[config.mk]
export PLATFORM = asap7
export DESIGN_NAME = rv32i_instr_encoder
export DESIGN_NICKNAME = d
export VERILOG_FILES = /design/src/rtl/rv32i_instr_encoder_pkg.sv /design/src/rtl/rv32i_instr_encoder_fifo.sv /design/src/rtl/rv32i_instr_encoder.sv
export SDC_FILE = /design/constraint.sdc
export NUM_CORES = 1
export LEC_CHECK = 0
export ABC_CLOCK_PERIOD_IN_PS = 480
export BUFFER_PORTS_ARGS = -buffer_cell BUFx2_ASAP7_75t_R
export CAP_MARGIN = 5
export CORE_UTILIZATION = 53
export CORNER = TC
export CTS_CLUSTER_SIZE = 24
export DETAILED_ROUTE_END_ITERATION = 7
export GPL_TIMING_DRIVEN = 0
export HOLD_SLACK_MARGIN = 2.0
export PLACE_DENSITY_LB_ADDON = 0.12
export SYNTH_ARGS = -nofsm -noshare
export SYNTH_HDL_FRONTEND = slang
export SYNTH_SLANG_ARGS = --single-unit
export TNS_END_PERCENT = 50
[constraint.sdc]
# times in ps, capacitances in fF
create_clock -name clk -period 480 [get_ports clk]
set_input_delay 72 -clock clk [delete_from_list [all_inputs] [get_ports clk]]
set_output_delay 72 -clock clk [all_outputs]
set_load 2 [all_outputs]
[src/rtl/rv32i_instr_encoder_pkg.sv]
// Shared RV32I encoding definitions: opcodes, op classes, funct3 constants, command payloads.
// Imported by the instruction encoder and by the decode controller.
package rv_pkg;

    localparam int unsigned XLEN  = 32;
    localparam int unsigned REG_W = 5;
    localparam int unsigned F3_W  = 3;
    localparam int unsigned OP_W  = 4;

    localparam logic [6:0] R_OP      = 7'h33;
    localparam logic [6:0] I_OP      = 7'h13;
    localparam logic [6:0] I_LOAD_OP = 7'h03;
    localparam logic [6:0] STORE_OP  = 7'h23;
    localparam logic [6:0] BRANCH_OP = 7'h63;
    localparam logic [6:0] JAL_OP    = 7'h6F;
    localparam logic [6:0] JALR_OP   = 7'h67;
    localparam logic [6:0] LUI_OP    = 7'h37;
    localparam logic [6:0] AUIPC_OP  = 7'h17;

    typedef enum logic [OP_W-1:0] {
        OPC_R      = 4'd0,
        OPC_I      = 4'd1,
        OPC_LOAD   = 4'd2,
        OPC_STORE  = 4'd3,
        OPC_BRANCH = 4'd4,
        OPC_JAL    = 4'd5,
        OPC_JALR   = 4'd6,
        OPC_LUI    = 4'd7,
        OPC_AUIPC  = 4'd8
    } op_class_e;

    localparam logic [2:0] F3_BEQ  = 3'b000;
    localparam logic [2:0] F3_BNE  = 3'b001;
    localparam logic [2:0] F3_BLT  = 3'b100;
    localparam logic [2:0] F3_BGE  = 3'b101;
    localparam logic [2:0] F3_BLTU = 3'b110;
    localparam logic [2:0] F3_BGEU = 3'b111;

    localparam logic [2:0] F3_ADD  = 3'b000;
    localparam logic [2:0] F3_SLL  = 3'b001;
    localparam logic [2:0] F3_SRX  = 3'b101;

    typedef struct packed {
        logic [OP_W-1:0]  op;
        logic [F3_W-1:0]  funct3;
        logic             alt;
        logic [REG_W-1:0] rd;
        logic [REG_W-1:0] rs1;
        logic [REG_W-1:0] rs2;
        logic [XLEN-1:0]  imm;
    } cmd_t;

    typedef struct packed {
        logic            illegal;
        logic [XLEN-1:0] word;
    } enc_t;

    // True when v is representable as a signed value of the given bit count.
    function automatic logic fits_signed(input logic [XLEN-1:0] v, input int unsigned bits);
        logic [XLEN-1:0] mask;
        logic [XLEN-1:0] upper;
        mask  = 32'hFFFF_FFFF << (bits - 1);
        upper = v & mask;
        return (upper == '0) || (upper == mask);
    endfunction

    function automatic logic is_branch_f3(input logic [F3_W-1:0] f3);
        return (f3 == F3_BEQ) || (f3 == F3_BNE) || (f3 == F3_BLT) ||
               (f3 == F3_BGE) || (f3 == F3_BLTU) || (f3 == F3_BGEU);
    endfunction

endpackage

[src/rtl/rv32i_instr_encoder_fifo.sv]
// Synchronous FIFO with registered storage and occupancy count.
// The head entry is presented directly; push when full and pop when empty are ignored.
module sync_fifo #(
    parameter int unsigned DEPTH = 4,
    parameter int unsigned W     = 32
) (
    input  logic                       clk,
    input  logic                       rst,
    input  logic                       push,
    input  logic                       pop,
    input  logic [W-1:0]               wdata,
    output logic [W-1:0]               rdata,
    output logic                       full,
    output logic                       empty,
    output logic [$clog2(DEPTH):0]     count
);

    localparam int unsigned PW = (DEPTH > 1) ? $clog2(DEPTH) : 1;
    localparam int unsigned CW = $clog2(DEPTH) + 1;

    logic [W-1:0]  mem [DEPTH];
    logic [PW-1:0] wr_ptr;
    logic [PW-1:0] rd_ptr;
    logic [CW-1:0] cnt;
    logic          do_push;
    logic          do_pop;

    assign full    = (cnt == CW'(DEPTH));
    assign empty   = (cnt == '0);
    assign count   = cnt;
    assign rdata   = mem[rd_ptr];
    assign do_push = push && !full;
    assign do_pop  = pop && !empty;

    always_ff @(posedge clk or posedge rst) begin
        if (rst) begin
            for (int i = 0; i < int'(DEPTH); i++) begin
                mem[i] <= '0;
            end
            wr_ptr <= '0;
            rd_ptr <= '0;
            cnt    <= '0;
        end else begin
            if (do_push) begin
                mem[wr_ptr] <= wdata;
                wr_ptr      <= wr_ptr + PW'(1);
            end
            if (do_pop) begin
                rd_ptr <= rd_ptr + PW'(1);
            end
            case ({do_push, do_pop})
                2'b10:   cnt <= cnt + CW'(1);
                2'b01:   cnt <= cnt - CW'(1);
                default: cnt <= cnt;
            endcase
        end
    end

endmodule

[src/rtl/rv32i_instr_encoder.sv]
// RV32I instruction encoder: turns field-level commands into machine words, rejects illegal
// commands, and streams the legal words out of a FIFO with sequential word addresses.
module rv32i_instr_encoder
    import rv_pkg::*;
#(
    parameter int unsigned    DEPTH     = 4,
    parameter int unsigned    AW        = 32,
    parameter logic [AW-1:0]  BASE_ADDR = '0
) (
    input  logic              clk,
    input  logic              rst,
    input  logic              cmd_valid,
    output logic              cmd_ready,
    input  logic [3:0]        cmd_op,
    input  logic [2:0]        cmd_funct3,
    input  logic              cmd_alt,
    input  logic [4:0]        cmd_rd,
    input  logic [4:0]        cmd_rs1,
    input  logic [4:0]        cmd_rs2,
    input  logic [31:0]       cmd_imm,
    output logic              instr_valid,
    input  logic              instr_ready,
    output logic [31:0]       instr_word,
    output logic [AW-1:0]     instr_addr,
    output logic              err,
    output logic [7:0]        err_count
);

    localparam int unsigned CW = $clog2(DEPTH) + 1;

    // Field packing and legality for one command; word is don't-care when illegal.
    function automatic enc_t encode(input cmd_t c);
        enc_t       r;
        logic       alt_ok;
        logic       is_shift;
        logic [6:0] funct7;
        r.illegal = 1'b0;
        r.word    = '0;
        alt_ok    = 1'b0;
        funct7    = {1'b0, c.alt, 5'b0};
        is_shift  = (c.funct3 == F3_SLL) || (c.funct3 == F3_SRX);
        case (c.op)
            OPC_R: begin
                r.word = {funct7, c.rs2, c.rs1, c.funct3, c.rd, R_OP};
                alt_ok = (c.funct3 == F3_ADD) || (c.funct3 == F3_SRX);
            end
            OPC_I: begin
                if (is_shift) begin
                    r.word = {funct7, c.imm[4:0], c.rs1, c.funct3, c.rd, I_OP};
                    if (|c.imm[31:5]) r.illegal = 1'b1;
                end else begin
                    r.word = {c.imm[11:0], c.rs1, c.funct3, c.rd, I_OP};
                    if (!fits_signed(c.imm, 12)) r.illegal = 1'b1;
                end
                alt_ok = (c.funct3 == F3_SRX);
            end
            OPC_LOAD: begin
                r.word = {c.imm[11:0], c.rs1, c.funct3, c.rd, I_LOAD_OP};
                if (!fits_signed(c.imm, 12) || c.funct3 == 3'b011 ||
                    c.funct3 == 3'b110 || c.funct3 == 3'b111) r.illegal = 1'b1;
            end
            OPC_STORE: begin
                r.word = {c.imm[11:5], c.rs2, c.rs1, c.funct3, c.imm[4:0], STORE_OP};
                if (!fits_signed(c.imm, 12) || c.funct3 >= 3'b011) r.illegal = 1'b1;
            end
            OPC_BRANCH: begin
                r.word = {c.imm[12], c.imm[10:5], c.rs2, c.rs1, c.funct3,
                          c.imm[4:1], c.imm[11], BRANCH_OP};
                if (!fits_signed(c.imm, 13) || c.imm[0] || !is_branch_f3(c.funct3))
                    r.illegal = 1'b1;
            end
            OPC_JAL: begin
                r.word = {c.imm[20], c.imm[10:1], c.imm[11], c.imm[19:12], c.rd, JAL_OP};
                if (!fits_signed(c.imm, 21) || c.imm[0]) r.illegal = 1'b1;
            end
            OPC_JALR: begin
                r.word = {c.imm[11:0], c.rs1, c.funct3, c.rd, JALR_OP};
                if (!fits_signed(c.imm, 12) || c.funct3 != 3'b000) r.illegal = 1'b1;
            end
            OPC_LUI: begin
                r.word = {c.imm[31:12], c.rd, LUI_OP};
                if (|c.imm[11:0]) r.illegal = 1'b1;
            end
            OPC_AUIPC: begin
                r.word = {c.imm[31:12], c.rd, AUIPC_OP};
                if (|c.imm[11:0]) r.illegal = 1'b1;
            end
            default: r.illegal = 1'b1;
        endcase
        if (c.alt && !alt_ok) r.illegal = 1'b1;
        return r;
    endfunction

    cmd_t          cmd;
    enc_t          enc;
    logic          accept;
    logic          pop;
    logic          push;
    logic          fifo_full;
    logic          fifo_empty;
    logic [CW-1:0] fifo_count;

    always_comb begin
        cmd        = '0;
        cmd.op     = cmd_op;
        cmd.funct3 = cmd_funct3;
        cmd.alt    = cmd_alt;
        cmd.rd     = cmd_rd;
        cmd.rs1    = cmd_rs1;
        cmd.rs2    = cmd_rs2;
        cmd.imm    = cmd_imm;
        enc        = encode(cmd);
    end

    // Readiness follows committed occupancy only, so a same-cycle pop never frees a slot.
    assign cmd_ready   = (fifo_count != CW'(DEPTH));
    assign accept      = cmd_valid && cmd_ready;
    assign push        = accept && !enc.illegal && !fifo_full;
    assign instr_valid = !fifo_empty;
    assign pop         = instr_valid && instr_ready;

    sync_fifo #(
        .DEPTH (DEPTH),
        .W     (32)
    ) u_fifo (
        .clk   (clk),
        .rst   (rst),
        .push  (push),
        .pop   (pop),
        .wdata (enc.word),
        .rdata (instr_word),
        .full  (fifo_full),
        .empty (fifo_empty),
        .count (fifo_count)
    );

    // Head address tracks pops; rejected commands never reach the FIFO so consume no address.
    always_ff @(posedge clk or posedge rst) begin
        if (rst) begin
            instr_addr <= BASE_ADDR;
        end else if (pop) begin
            instr_addr <= instr_addr + AW'(4);
        end
    end

    always_ff @(posedge clk or posedge rst) begin
        if (rst) begin
            err       <= 1'b0;
            err_count <= '0;
        end else begin
            err <= accept && enc.illegal;
            if (accept && enc.illegal && err_count != 8'hFF) begin
                err_count <= err_count + 8'd1;
            end
        end
    end

endmodule

## Word-level counts from Yosys, hierarchy flattened

Cells that the tools add are included.

| storage, ports and cells | value |
|---|---|
| register bits | 176 |
| input port bits | 59 |
| output and inout port bits | 75 |
| word-level logic and storage cells | 111 |

| operators by class | value |
|---|---|
| add/subtract/negate cells | 6 |
| magnitude comparators | 4 |
| eq/ne operators | 22 |
| multiplexer cells | 20 |
| bitwise operators | 2 |
| reductions and logical operators | 47 |

Operators by type and width:

| cell | number |
|---|---|
| $pmux W32 S9 | 1 |
| $bwmux W128 | 1 |
| $logic_not A32 Y1 | 3 |
| $mux W32 | 3 |
| $bmux W32 S2 | 1 |
| $demux W32 S2 | 1 |
| $mux W33 | 1 |
| $add A32 B3 Y32 const B | 1 |
| $reduce_or A27 Y1 | 1 |
| $eq A21 B21 Y1 const B | 1 |
| $eq A20 B20 Y1 const B | 1 |
| $logic_or A1 B1 Y1 | 18 |
| $eq A4 B3 Y1 const B | 4 |
| $eq A3 B3 Y1 const B | 5 |
| $eq A12 B12 Y1 const B | 1 |
| $reduce_or A12 Y1 | 1 |
| $logic_and A1 B1 Y1 | 10 |
| $mux W1 | 9 |
| $add A8 B1 Y8 const B | 1 |
| $eq A4 B2 Y1 const B | 2 |
| $logic_not A1 Y1 | 8 |
| $ne A8 B8 Y1 const B | 1 |
| $pmux W1 S8 | 1 |
| $ge A3 B3 Y1 const B | 2 |
| other kinds (20) | 23 |

## Longest topological paths before layout

Gate-level depths: netlist (run 1).

| logic depth | value |
|---|---|
| depth in word-level cells | 17 |
| mapped depth | 11 |
| depth with buffers taken out | 8 |

## By module

From an unflattened synthesis (run 1), not the netlist that was laid out.

| second synthesis, totals | value |
|---|---|
| cells, all modules | 1049 |
| area, all modules | 147.564 um^2 |

By module, submodules not included:

| module | times used | cells an instance | area each (um^2) | seq. area each (um^2) |
|---|---|---|---|---|
| sync_fifo | 1 | 713 | 103.285 | 51.176 |
| rv32i_instr_encoder | 1 | 336 | 44.279 | 14.784 |

## Least setup slack after synthesis (run 1)

OpenSTA, ideal clock, no wires.

| timing path | value |
|---|---|
| path kind | register to register |
| start point | register instr_addr[13] |
| end point | register instr_addr[31] |
| setup time | 27.8 ps |
| data arrival time | 397.6 ps |
| data required time | 452.2 ps |
| path slack | 54.7 ps |
| stages on the path, launching flop included | 9 |
| path buffers | 0 |
| clock period less this slack | 425.3 ps |
| path through | DFFASRHQNx1 -> OR5x1 -> OR4x1 -> OR5x1 -> OR5x1 -> OR5x1 -> OR3x1 -> NOR2x1 -> XNOR2x1 |

| between the ends | value |
|---|---|
| longest elaborated chain between the ends | 1 |

RTL lines:

| what | line | text |
|---|---|---|
| start: declaration | rv32i_instr_encoder.sv:24 | `output logic [AW-1:0] instr_addr,` |
| start signal: assignment | rv32i_instr_encoder.sv:142 | `instr_addr <= instr_addr + AW'(4);` |
| $add A32 B3 Y32 | rv32i_instr_encoder.sv:142 |  |

No other way between the ends.
A chain may end at the register's enable or synchronous reset.

## Worst setup path after layout (run 1)

Same ends and word-level chain as after synthesis.

==> results of run 1 <==
[power by group through the flow]
| stage | logic, uW | clock network [uW] | registers (uW) |
|---|---|---|---|
| after detailed placement | 991 | 0 | 817 |
| after CTS | 995 | 361 | 807 |
| final | 991 | 358 | 807 |
| after floorplan | 790 | 0 | 803 |
| after global placement | 981 | 0 | 818 |
| after global routing | 1040 | 371 | 817 |
[cells by family (layout without fill, tap and decap cells)]
kind of cell	Yosys count	count (layout)
flip-flops	170	170
AO/OA/AOI/OAI	297	297
AND/OR/NAND/NOR	305	305
buffers and inverters	182	343
other	2	172
XOR/XNOR	39	39
[flip-flops by register name, indices dropped and copies added, names as in the netlist]
name / flops
u_fifo.count: 3
u_fifo.wr_ptr: 2
u_fifo.rd_ptr: 2
u_fifo.mem: 124
err_count: 8
instr_addr: 30
err: 1
[metrics by stage]
step                instance area (um2)  worst slack (ps)    util  hold slack (ps)
floorplan                         147.3             54.69       -            53.90
global placement                  160.0             6.731  0.6201            55.81
detailed placement                160.9             4.095  0.6236            55.91
CTS                               166.5             32.35  0.6451            6.208
global route                      166.5             21.14  0.6454            18.44
finish                            166.5             29.82  0.6454            20.94
[cell usage in the layout, fill, tap and decap left out, drive strengths merged, types with 8 or more instances in the layout]
master       n
INV        128
NAND2      156
AO21        79
OR3         28
AO32        10
AND3        11
XNOR2       39
AO22        23
AND4         9
OA21       123
NOR2        43
AND2        14
BUF        213
OAI21        8
DFFASRHQN  170
OA211       36
TIEHI      170
OR2         10
OR4         23
[layer usage]
metal | routed length [um] | track usage | vias up
M2 | 1163 | 0.2725 | 5704
M3 | 1553 | 0.2251 | 725
M4 | 378 | 0.03596 | 98
M7 | 0 | 0 | -
M1 | - | - | 3816
M5 | 97 | 0.03034 | 0
M6 | 0 | 0 | 0
[layout make-up]
class                      instances  area [um2]
fill                            1444       91.52
multi-input combinational        641       65.39
sequential                       170       64.44
timing repair buffer             130       10.21
tie                              172       7.523
inverter                         120       5.307
buffer                            62       4.695
clock buffer                      21       4.126
tap                              118       3.441
clock inverter                    10       1.414
[worst max-delay path, stage by stage (launching register included)]
cell                     delay (ps)
DFFASRHQNx1_ASAP7_75t_R          73
OR5x1_ASAP7_75t_R                56
OR4x1_ASAP7_75t_R                47
OR5x1_ASAP7_75t_R                48
OR5x1_ASAP7_75t_R                57
OR5x1_ASAP7_75t_R                61
OR3x1_ASAP7_75t_R                42
NOR2x1_ASAP7_75t_R               18
XNOR2x1_ASAP7_75t_R              24
[path summary, 6_finish.rpt]
check / from / end / slack, ps
worst max-delay path: instr_addr[13] / instr_addr[31] / 30
worst min-delay path: rst / instr_addr[28] / 21
worst max register to register: instr_addr[13] / instr_addr[31] / 30
worst min register to register: u_fifo.mem[1] / u_fifo.mem[1] / 56
max in group asynchronous: rst / u_fifo.rd_ptr[0] / 305
min in group clk: instr_ready / u_fifo.count[2] / 30
[repair_timing]
action	in CTS	in global routing
hold endpoints to repair	0	1
hold buffers	0	1
setup buffers	0	0
==> summary by stage, run 1 <==
GRT
The maximum number of pins on one net before global-route repair is 63. The number of global-route vias before repair is around 9300. For this run the aggregate overflow at the end of global routing stands at 0. The global-route wire length before repair is about 5 mm.

In the global route stage, overall resource usage came out at 0.1145.

Finish
The fraction of layout instances using a drive strength above 1 is 0.3409. The area growth from synthesis to layout is 19.08%. The final antenna diode count is 0. The filler-free cell count of the finished design is between 1000 and 1500.

The number of nets in the layout is around 1400.

Min path
The path class of the tightest hold or removal check is input pin to asynchronous set/reset pin.

Critical path
The critical path class is register to register. The critical-path maximum fanout is 4. For the worst flop-to-flop path, the logic depth is 8. The worst endpoint required time is 544 ps. The worst setup path is captured at a register. For the worst setup path, the data arrival time is between 500 and 600 ps. STA classifies the critical path startpoint as a register.

Power
Across the VDD grid, the largest voltage drop is between 6000 and 7000 uV. Internal power comes to 1395 uW. The analysis attributes to net switching a power of 760.8 uW. Dividing total power by cell area gives a power density of ~13000 nW/um2. Overall power consumption after layout is estimated at 2156 uW.

The fraction of power spent switching nets is 0.3529. In this run the static leakage power is between 0.1 and 0.15 uW. Of the total power, registers draw 0.374. Of the total power, combinational logic draws 0.460. Of the total power, the clock network draws 0.166.

STA
The maximum clock skew at final layout is around 6.4 ps. At the pin with the least slew margin, the transition time is approximately 140 ps. The shortest period the worst path allows is 450.2 ps. The final-report max-slew violation count is 0. The final sum of negative setup slack is 0 ps.

The highest achievable clock rate is 2221 MHz. The final hold violation count is 0. Setup violations remaining at the end of the flow were counted as 0. The final period utilization is 0.9379. The max-slew headroom at the worst pin is 0.5731. Setup repair after global routing left no endpoint under its margin.

Clock tree
The clock tree from TritonCTS is built. The number of levels in the clock H-tree is 4. Counting along the longest clock path gives a buffer depth of 2. After clock tree synthesis, the clock-pin slew on the worst setup and hold paths is a little over 20 ps.

The TritonCTS buffer count is 17. Once the clock tree was built, the resizer swapped 0 gates to a different size. At the later pin of the worst-skew pair, clock insertion delay measures roughly 87 ps. The tree is rooted in a BUFx4_ASAP7_75t_R.

Clock tree synthesis found a total of 170 sinks.

Floorplanning
The count of pins on the block boundary is between 100 and 150. The starting density of the core is 0.5420. The area of the die is 332.8 um2. After floorplanning, the core was sized to cover 258.1 um2. The count of standard-cell rows is between 50 and 60.

The x dimension of the die is between 15 and 20 um. The die span in y is approximately 18 um.

Detailed routing
The sum of routed wire length over all layers is around 3.2 mm. The per-cell routed wire length is about 2.2 um. The first detailed-routing pass took 5 iterations. In the routed layout, each cell is associated on average with a via count of a little over 7. The DRC violation count after routing is 0. Summing over every cut layer, the via total after detailed routing is between 10000 and 15000. In this run the remaining antenna-violating nets after routing total 0. The number of DRC markers in iteration 0 is ~230.

Synthesis
In the synthesized netlist the dominant register cell turns out to be DFFASRHQNx1_ASAP7_75t_R. The number of warnings printed during yosys synthesis is 1. The area share of the largest cell type after synthesis is 0.4608. Synthesis inferred 170 register bits.

The compound-gate portion of the synthesized area is 0.2254. The most frequent cell after synthesis is DFFASRHQNx1_ASAP7_75t_R. The average instance in the mapped netlist occupies between 0.1 and 0.15 um2. By count the netlist is led by DFFASRHQNx1_ASAP7_75t_R, NAND2x1_ASAP7_75t_R, OA21x2_ASAP7_75t_R.

Of all cell types, the one taking the most synthesized area is DFFASRHQNx1_ASAP7_75t_R. The simple logic cell fraction of the synthesized area is 0.1973. The mapped netlist covers ~140 um2. The share of flip-flops with an asynchronous set or reset after synthesis is 1.000.

The area share of fa/ha/maj cells after synthesis is 0. The sequential element share of the synthesized area is 0.4608. By area, the combinational part of the netlist is dominated by compound AO/OA/AOI/OAI gates.

The cell count after synthesis came out at 995. The post-synthesis share of cell area spent on xor and xnor gates is 0.04482. Counting distinct cell types in the post-synthesis netlist gives 33. By area the synthesized netlist is led by DFFASRHQNx1_ASAP7_75t_R, NAND2x1_ASAP7_75t_R, OA21x2_ASAP7_75t_R.

Status
The run finished with clean final reports.

Run
The max-capacitance violation count is 0.

Placement
The number of port buffers is approximately 130. The number of placed instances, taps included, is about 1400. The half-perimeter wire length after placement is 2.352 mm. The placer's final routability congestion estimate is about 0.6.
(Power assumes the default switching activity.)
==> run 2: changes to the inputs <==
--- a/config.mk
+++ b/config.mk
@@ -5,10 +5,10 @@
 export SDC_FILE = /design/constraint.sdc
 export NUM_CORES = 1
 export LEC_CHECK = 0
-export ABC_CLOCK_PERIOD_IN_PS = 480
+export ABC_CLOCK_PERIOD_IN_PS = 370
 export BUFFER_PORTS_ARGS = -buffer_cell BUFx2_ASAP7_75t_R
 export CAP_MARGIN = 5
-export CORE_UTILIZATION = 53
+export CORE_UTILIZATION = 54
 export CORNER = TC
 export CTS_CLUSTER_SIZE = 24
 export DETAILED_ROUTE_END_ITERATION = 7
@@ -17,5 +17,6 @@
 export PLACE_DENSITY_LB_ADDON = 0.12
 export SYNTH_ARGS = -nofsm -noshare
 export SYNTH_HDL_FRONTEND = slang
+export SYNTH_HIERARCHICAL = 1
+export SYNTH_MINIMUM_KEEP_SIZE = 0
 export SYNTH_SLANG_ARGS = --single-unit
-export TNS_END_PERCENT = 50
==> constraint.sdc (replaced) <==
# times in ps, capacitances in fF
create_clock -name clk -period 370 [get_ports clk]
set_input_delay 55.5 -clock clk [delete_from_list [all_inputs] [get_ports clk]]
set_output_delay 55.5 -clock clk [all_outputs]
set_load 2 [all_outputs]
==> summary by stage, run 2 <==
Synthesis
After synthesis, the cell types taking the most area are DFFASRHQNx1_ASAP7_75t_R, OA21x2_ASAP7_75t_R, NAND2x1_ASAP7_75t_R. Counting every instance in the synthesized netlist gives between 1000 and 1500. By count the netlist is led by DFFASRHQNx1_ASAP7_75t_R, NAND2x1_ASAP7_75t_R, OA21x2_ASAP7_75t_R. By instance count, the leading cell after synthesis is DFFASRHQNx1_ASAP7_75t_R.

For this run, the leading register cell type out of synthesis is DFFASRHQNx1_ASAP7_75t_R. Of the synthesized area, sequential elements account for 0.4470. The post-synthesis register bit count is ~170. The netlist uses 40 different library cells. Summed over all instances, the cell type with the most area after synthesis is DFFASRHQNx1_ASAP7_75t_R. The average instance in the mapped netlist occupies 0.1407 um2. During synthesis, Yosys emitted a total of 33 warnings. The share of synthesized area in the top cell type comes to 0.4470. The post-synthesis instance area is between 100 and 150 um2.

In the synthesized netlist the async set-or-reset flop fraction comes to 1.000.

STA
The slew at the pin closest to its max-slew limit is 89.31 ps. Setup repair after global routing could not meet its margin everywhere. The final hold violation count is 0. Headroom to the max-slew limit came out at 0.7209. After routing, the total negative slack on setup checks comes to -2727 ps. The final number of setup-violating endpoints is ~140. The final-report max-slew violation count is 0. In the finished design, the share of the clock period the worst path needs comes to 1.097. Derived from the worst setup path, the maximum achievable clock frequency is approximately 2500 MHz.

Across all setup checks in the final design, the least slack found is -35.82 ps. The maximum clock skew at final layout is 8.561 ps. For the finished layout, the period the worst path requires is slightly above 400 ps.

Clock tree
The clock tree from TritonCTS is built. The number of levels in the clock H-tree is 4. At the later pin of the worst-skew pair, clock insertion delay measures approximately 89 ps. The buffer cell driving the clock tree root is BUFx4_ASAP7_75t_R. The clock tree buffer depth is 2. The clock drives ~170 sinks. The clock transition at the register clock pins on the worst setup and hold paths after CTS is about 19 ps. In this run, CTS created clock tree buffers numbering 17.

Detailed routing
After detailed routing, the wire length on M2 is between 1 and 1.5 mm. The number of iterations in the first detailed-routing pass is 5. The DRC violation count after routing is 0. Once detail routing completed, the nets flagged for antenna violations numbered 0. Summed over all nets, wire length on M4 after detailed routing comes to about 530 um. Summing over every cut layer, the via total after detailed routing is roughly 12000.

The routed design has slightly below 4 mm of wire. The number of DRC markers in iteration 0 is about 270. After detailed routing, the number of vias per cell comes to ~7.5. Wire segments on M3 add up to 1.916 mm in the final route. After detailed routing, the average wire length per cell comes to between 2 and 2.5 um.

Floorplanning
Measured along the x axis, the die boundary spans 18.53 um. The region available for standard cell placement spans between 200 and 300 um2. The die span in y is around 19 um.

The area of the die is between 300 and 400 um2. The count of pins on the block boundary is between 100 and 150. The count of standard-cell rows is 60. The starting density of the core is 0.5531.

Finish
The register with the most flip-flops is u_fifo/mem. The final antenna diode count is 0. The register with the most flip-flops in the layout has ~130 of them. The relative area change from synthesis to final layout is 33.39%.

The fraction of layout instances using a drive strength above 1 is 0.4560. The filler-free cell count of the finished design is 1574. The number of nets in the layout is 1500. After filler insertion, the fill cell instance count of the layout stands at approximately 1300.

In the layout the commonest cells are DFFASRHQNx1_ASAP7_75t_R, TIEHIx1_ASAP7_75t_R, OA21x2_ASAP7_75t_R. The largest registers in the layout are u_fifo/mem (128), instr_addr (30), err_count (8).

Critical path
For the worst flop-to-flop path, the logic depth is 8. The critical-path maximum fanout is 6. The arrival time at the worst endpoint is around 480 ps.

The end of the worst register-to-register path is instr_addr[31]. The critical path class is input pin to register. Across all register-to-register paths, the minimum setup slack is -25 ps.

The element type at the critical path start is an input pin. The highest-delay cell along the critical path is AND4x2_ASAP7_75t_R. The signal on the critical path passes through BUFx6f, OR4x1, OR3x1, OR4x1, AO221x1, AOI211x1, AND3x4, AND4x2, BUFx3, OA211x2, BUFx6f, NAND2x2, BUFx6f, BUFx6f, OA21x2. The reg-to-reg startpoint is instr_addr[5]. The capturing element type of the critical path is a register.

The most critical setup path has its startpoint at cmd_imm[5]. The worst endpoint required time is approximately 450 ps. The cell repeated most along the worst path is BUFx6f_ASAP7_75t_R.

For this run, the slowest stage of the critical path takes roughly 44 ps. The capturing element of the worst setup path is u_fifo/mem[84].

Power
The power after layout is approximately 3200 uW. The leakage power total is roughly 0.17 uW. IR analysis of the VDD net gives a maximum drop of just under 9000 uV. The power per unit of standard cell area is approximately 16000 nW/um2.

Status
The checks that failed: negative setup slack. The flow ran to the end, but the final reports show violations.

GRT
The first global-routing pass estimated roughly 5.6 mm of wire. For this run, global-route usage on M4 was measured as 0.03467. The M3 routing resource usage after global routing is 0.2580. The M2 global-route usage is 0.3112. Entering global routing, the biggest net connects 45 pins. Across every metal layer, demand over resource in global routing totals 0.1286. M2 is the most crowded layer. The number of global-route vias before repair is ~10000. The overflow left after global routing is 0.

Placement
In this run, placement finished with an instance count of about 1500. The number of port buffers is 127. The placer's final routability congestion estimate is around 0.59. After legalization and detailed placement, the total HPWL measured around 2.5 mm.

Min path
The worst hold-check path type is input pin to register.

Run
The max-capacitance violation count is 0.
==> run 2: layout make-up <==
cell class	count	area, um2	area share
repair buffers	205	22.99	0.1168
inverters	127	5.686	0.02889
well taps	120	3.499	0.01778
plain buffers	67	11.14	0.05659
clock buffers	18	3.543	0.01800
flip-flops and latches	174	65.96	0.3351
clock inverters	14	2.318	0.01178
tie cells	176	7.698	0.03911
multi-input cells	673	73.99	0.3759
==> run 2: worst min path at each step <==
stage,depth (start not counted),startpoint,endpoint,slack (ps)
finish,3,instr_ready,instr_addr[2],7
global route,3,instr_ready,instr_addr[2],3
floorplan,1,err_count[7],err_count[7],61
global placement,1,err_count[7],err_count[7],63
CTS,3,instr_ready,instr_addr[2],5
detailed placement,1,err_count[7],err_count[7],63
==> run 2: logic make-up (layout without fill, tap and decap cells) <==
logic type,count (synthesis),in the layout,share of synthesized area
AO/OA/AOI/OAI,334,334,0.2405
AND/OR/NAND/NOR,298,298,0.1843
buffers and inverters,199,431,0.08260
flip-flops,174,174,0.4470
XOR/XNOR,41,41,0.04476
other,3,176,0.0008892
==> run 2: power by group <==
part           leakage, uW  internal, uW  total [uW]  switching [uW]
combinational        0.134           946        1610             668
clock              0.00756           227         482             255
sequential          0.0324           872        1070             201
==> run 2: what timing repair did <==
item | in CTS | in global routing
pin swaps | 21 | 16
hold endpoints to repair | 26 | 0
gates resized for setup | 87 | 136
gates cloned | 11 | 15
setup endpoints to repair | 170 | 171
hold buffers | 3 | 0
setup buffers | 24 | 21
==> run 2: routing by layer <==
| layer | vias to the layer above | part of all wire |
|---|---|---|
| M1 | 4137 | - |
| M7 | - | 0.00078 |
| M6 | 2 | 0.00026 |
| M2 | 6527 | 0.34 |
| M3 | 962 | 0.50 |
| M5 | 2 | 0.027 |
| M4 | 106 | 0.14 |
==> run 2: worst max-delay path: cells and delay by family <==
family,cells,cell delay (ps)
and+or+nand+nor,6,206
buffers and inverters,5,106
AOI/OAI and AO/OA,4,105
==> run 2: through the flow <==
stage / hold slack [ps] / util / worst slack (ps) / cell area (um2)
global placement: 63.16 / 0.6503 / -141.3 / 173.5
detailed placement: 63.45 / 0.6564 / -138.7 / 175.1
global route: 3.110 / 0.7377 / -35.87 / 196.8
CTS: 5.293 / 0.7056 / -32.50 / 188.3
finish: 6.513 / 0.7377 / -35.82 / 196.8
floorplan: 60.60 / - / -81.21 / 160.7
==> run 3: changes to the inputs <==
--- a/config.mk
+++ b/config.mk
@@ -6,7 +6,7 @@
 export NUM_CORES = 1
 export LEC_CHECK = 0
 export ABC_CLOCK_PERIOD_IN_PS = 370
-export BUFFER_PORTS_ARGS = -buffer_cell BUFx2_ASAP7_75t_R
+export BUFFER_PORTS_ARGS = -buffer_cell BUFx4_ASAP7_75t_R
 export CAP_MARGIN = 5
 export CORE_UTILIZATION = 54
 export CORNER = TC
==> summary by stage, run 3 (synthesized netlist as in run 2, its figures left out) <==
Detailed routing
The detail route stage leaves a number of antenna-violating nets equal to 0. The final route contains 11702 vias. Summed over all layers, the routed wires come to just under 4 mm.

The number of iterations in the first detailed-routing pass is 5. Dividing the detail-routed wire length by the instance count gives about 2.5 um. The number of DRC markers in iteration 0 is between 300 and 400. Dividing the detail-routed via count by the number of cells gives roughly 7.4. After detailed routing, the number of remaining DRC violations is 0.

Placement
The placer's final routability congestion estimate is ~0.60. In this run the tool buffered the top-level ports with between 100 and 150 buffer cells. The half-perimeter wire length after placement is 2.570 mm. After detailed placement, the total cell area comes to 178.5 um2.

Critical path
The critical path is of the input pin to register type. On the critical path, the stage with the largest delay is an instance of AND4x2_ASAP7_75t_R. The capturing element type of the critical path is a register. The reg-to-reg startpoint is u_fifo/count[0]. The end of the worst register-to-register path is instr_addr[31]. Across all register-to-register paths, the minimum setup slack is -22 ps. The element type at the critical path start is an input pin.

The number of cells on the worst reg-to-reg path is 9. The critical-path maximum fanout is 7. The largest single stage delay on the critical path is ~43 ps. Walking the worst path, the cells encountered are BUFx6f, OR4x1, OR3x1, OR4x1, AO221x1, AOI211x1, AND3x4, AND4x2, BUFx3, OA211x2, BUFx6f, BUFx3, BUFx12f, AO21x1, OA21x2. Data on the critical path arrives at its endpoint at ~470 ps. The worst endpoint required time is about 430 ps.

STA
Setup violations remaining at the end of the flow were counted as ~130. In the final timing run, aggregate negative setup slack is -2930 ps. The maximum clock skew at final layout is around 6.5 ps. Setup repair after global routing could not meet its margin everywhere. At the pin with the least slew margin, the transition time is 103.1 ps. The final hold violation count is 0. The shortest period the worst path allows is slightly above 400 ps. Static timing analysis puts the maximum clock frequency at ~2500 MHz.

Dividing the final minimum period by the clock period gives 1.091. The final-report max-slew violation count is 0. The worst-case setup margin in the final layout is -33.52 ps. Measured against its own limit, the worst slew margin works out to 0.6779.

Finish
In the final layout, the registers with the most flip-flops are u_fifo/mem (128), instr_addr (30), err_count (8). The top cell types in the final layout, fill and taps aside, are DFFASRHQNx1_ASAP7_75t_R, TIEHIx1_ASAP7_75t_R, OA21x2_ASAP7_75t_R. In the final layout, the multi-input gates occupy 74.58 um2. In the final layout, the share of cells above drive strength 1 is 0.4653.

Registers take roughly 66 um2. The finished cells cover ~200 um2. The number of flip-flops in the largest register is roughly 130.

The relative area change from synthesis to final layout is 36.42%. The number of filler cells placed in the layout is between 1000 and 1500. For this run, the share of the core covered by cells in the final layout is 0.7545. 0 antenna diodes ended up in the layout. The number of nets in the layout is between 1500 and 2000. More flip-flops sit in one register than any other, and that register is u_fifo/mem.

Power
The analysis attributes to cell leakage a power of about 0.18 uW. The power per unit of standard cell area is 16190 nW/um2. The peak ir drop on the vdd network is between 8000 and 9000 uV.

Floorplanning
The starting density of the core is 0.5531. The die covers about 340 um2. The die span in y is 18.53 um. The x dimension of the die is about 19 um. ~130 I/O pins were placed. The core box area is about 270 um2. The count of standard-cell rows is 60.

GRT
The total track usage is 0.1304. Entering global routing, the biggest net connects 55 pins. The first global-routing pass estimated roughly 5.6 mm of wire. The number of global-route vias before repair is between 10000 and 15000. The overflow left after global routing is 0.

Run
The tool flagged a number of max-cap violations equal to 0.

Clock tree
The insertion delay to the later sink of the worst-skew pair is between 80 and 90 ps. The TritonCTS buffer count is 17. The buffer cell driving the clock tree root is BUFx4_ASAP7_75t_R. The number of levels in the clock H-tree is 4. In this run the deepest clock path goes through 2 buffers. The clock tree from TritonCTS is built. The tree built by TritonCTS fans out to approximately 170 sinks. After clock tree synthesis, the clock-pin slew on the worst setup and hold paths is 19 ps.

Status
The flow ran to the end, but the final reports show violations. The checks that failed: negative setup slack.

Min path
The tightest min-delay check is of the input pin to asynchronous set/reset pin type.
## run 3: changes by cell type in the layout (fill, tap and decap cells not counted), moves of 3 or more
cell                 previous run  this run
BUFx4_ASAP7_75t_R               2       104
NAND2x1_ASAP7_75t_R            99        88
BUFx2_ASAP7_75t_R             120        20
NAND2x2_ASAP7_75t_R            76        87
INVx8_ASAP7_75t_R               5         0
INVx5_ASAP7_75t_R               4         1
BUFx6f_ASAP7_75t_R             29        32
BUFx3_ASAP7_75t_R              61        38
BUFx4f_ASAP7_75t_R              4        27
## run 3: area by class of cell
class | instances | area share
well taps | 120 | 0.01738
repair buffers | 207 | 0.1306
clock inverters | 12 | 0.01036
plain buffers | 69 | 0.05838
clock buffers | 19 | 0.01861
tie cells | 176 | 0.03824
flip-flops and latches | 174 | 0.3277
inverters | 127 | 0.02832
multi-input cells | 673 | 0.3705
## run 3: repair_timing
item / 4_1_cts / 5_1_grt
pin swaps: 21 / 23
endpoints found under the setup margin: 170 / 171
resized for setup: 104 / 140
hold endpoints to repair: 42 / 0
cloned: 14 / 16
setup buffers: 33 / 15
hold buffers: 1 / 0
## run 3: worst max path at each step
stage,start,end,cells past startpoint
global placement,cmd_op[0],u_fifo/mem[103],16
global route,cmd_imm[7],u_fifo/mem[76],15
finish,cmd_imm[5],u_fifo/mem[76],15
floorplan,cmd_op[1],u_fifo/mem[103],15
CTS,cmd_op[0],u_fifo/mem[79],16
detailed placement,cmd_op[0],u_fifo/mem[103],16
## run 3: through the flow
step                worst slack (ps)  hold WS [ps]  cells  power, uW
floorplan                     -81.21         60.60   1222       2159
global placement              -141.8         63.47   1469       2501
detailed placement            -142.3         66.08   1473       2521
CTS                           -32.89         9.494   1551       3057
global route                  -35.50         9.990   1577       3341
finish                        -33.52         9.781   1577       3259
## run 3: critical path, delay by kind of cell
family,cells,cell delay [ps]
buf+inv,5,98
simple gates,5,185
compound gates,5,118
## run 3: report_power, final
part	leakage [uW]	internal [uW]	switching, uW
sequential	0.0324	873	210
combinational	0.141	1020	686
clock	0.00711	229	239
## run 3: metal layers
layer,wire [um],track usage,up-vias
M7,0,0,-
M6,1,0,0
M5,92,0.02629,2
M4,572,0.04228,117
M3,1993,0.2712,1051
M2,1282,0.2997,6387
M1,-,-,4145
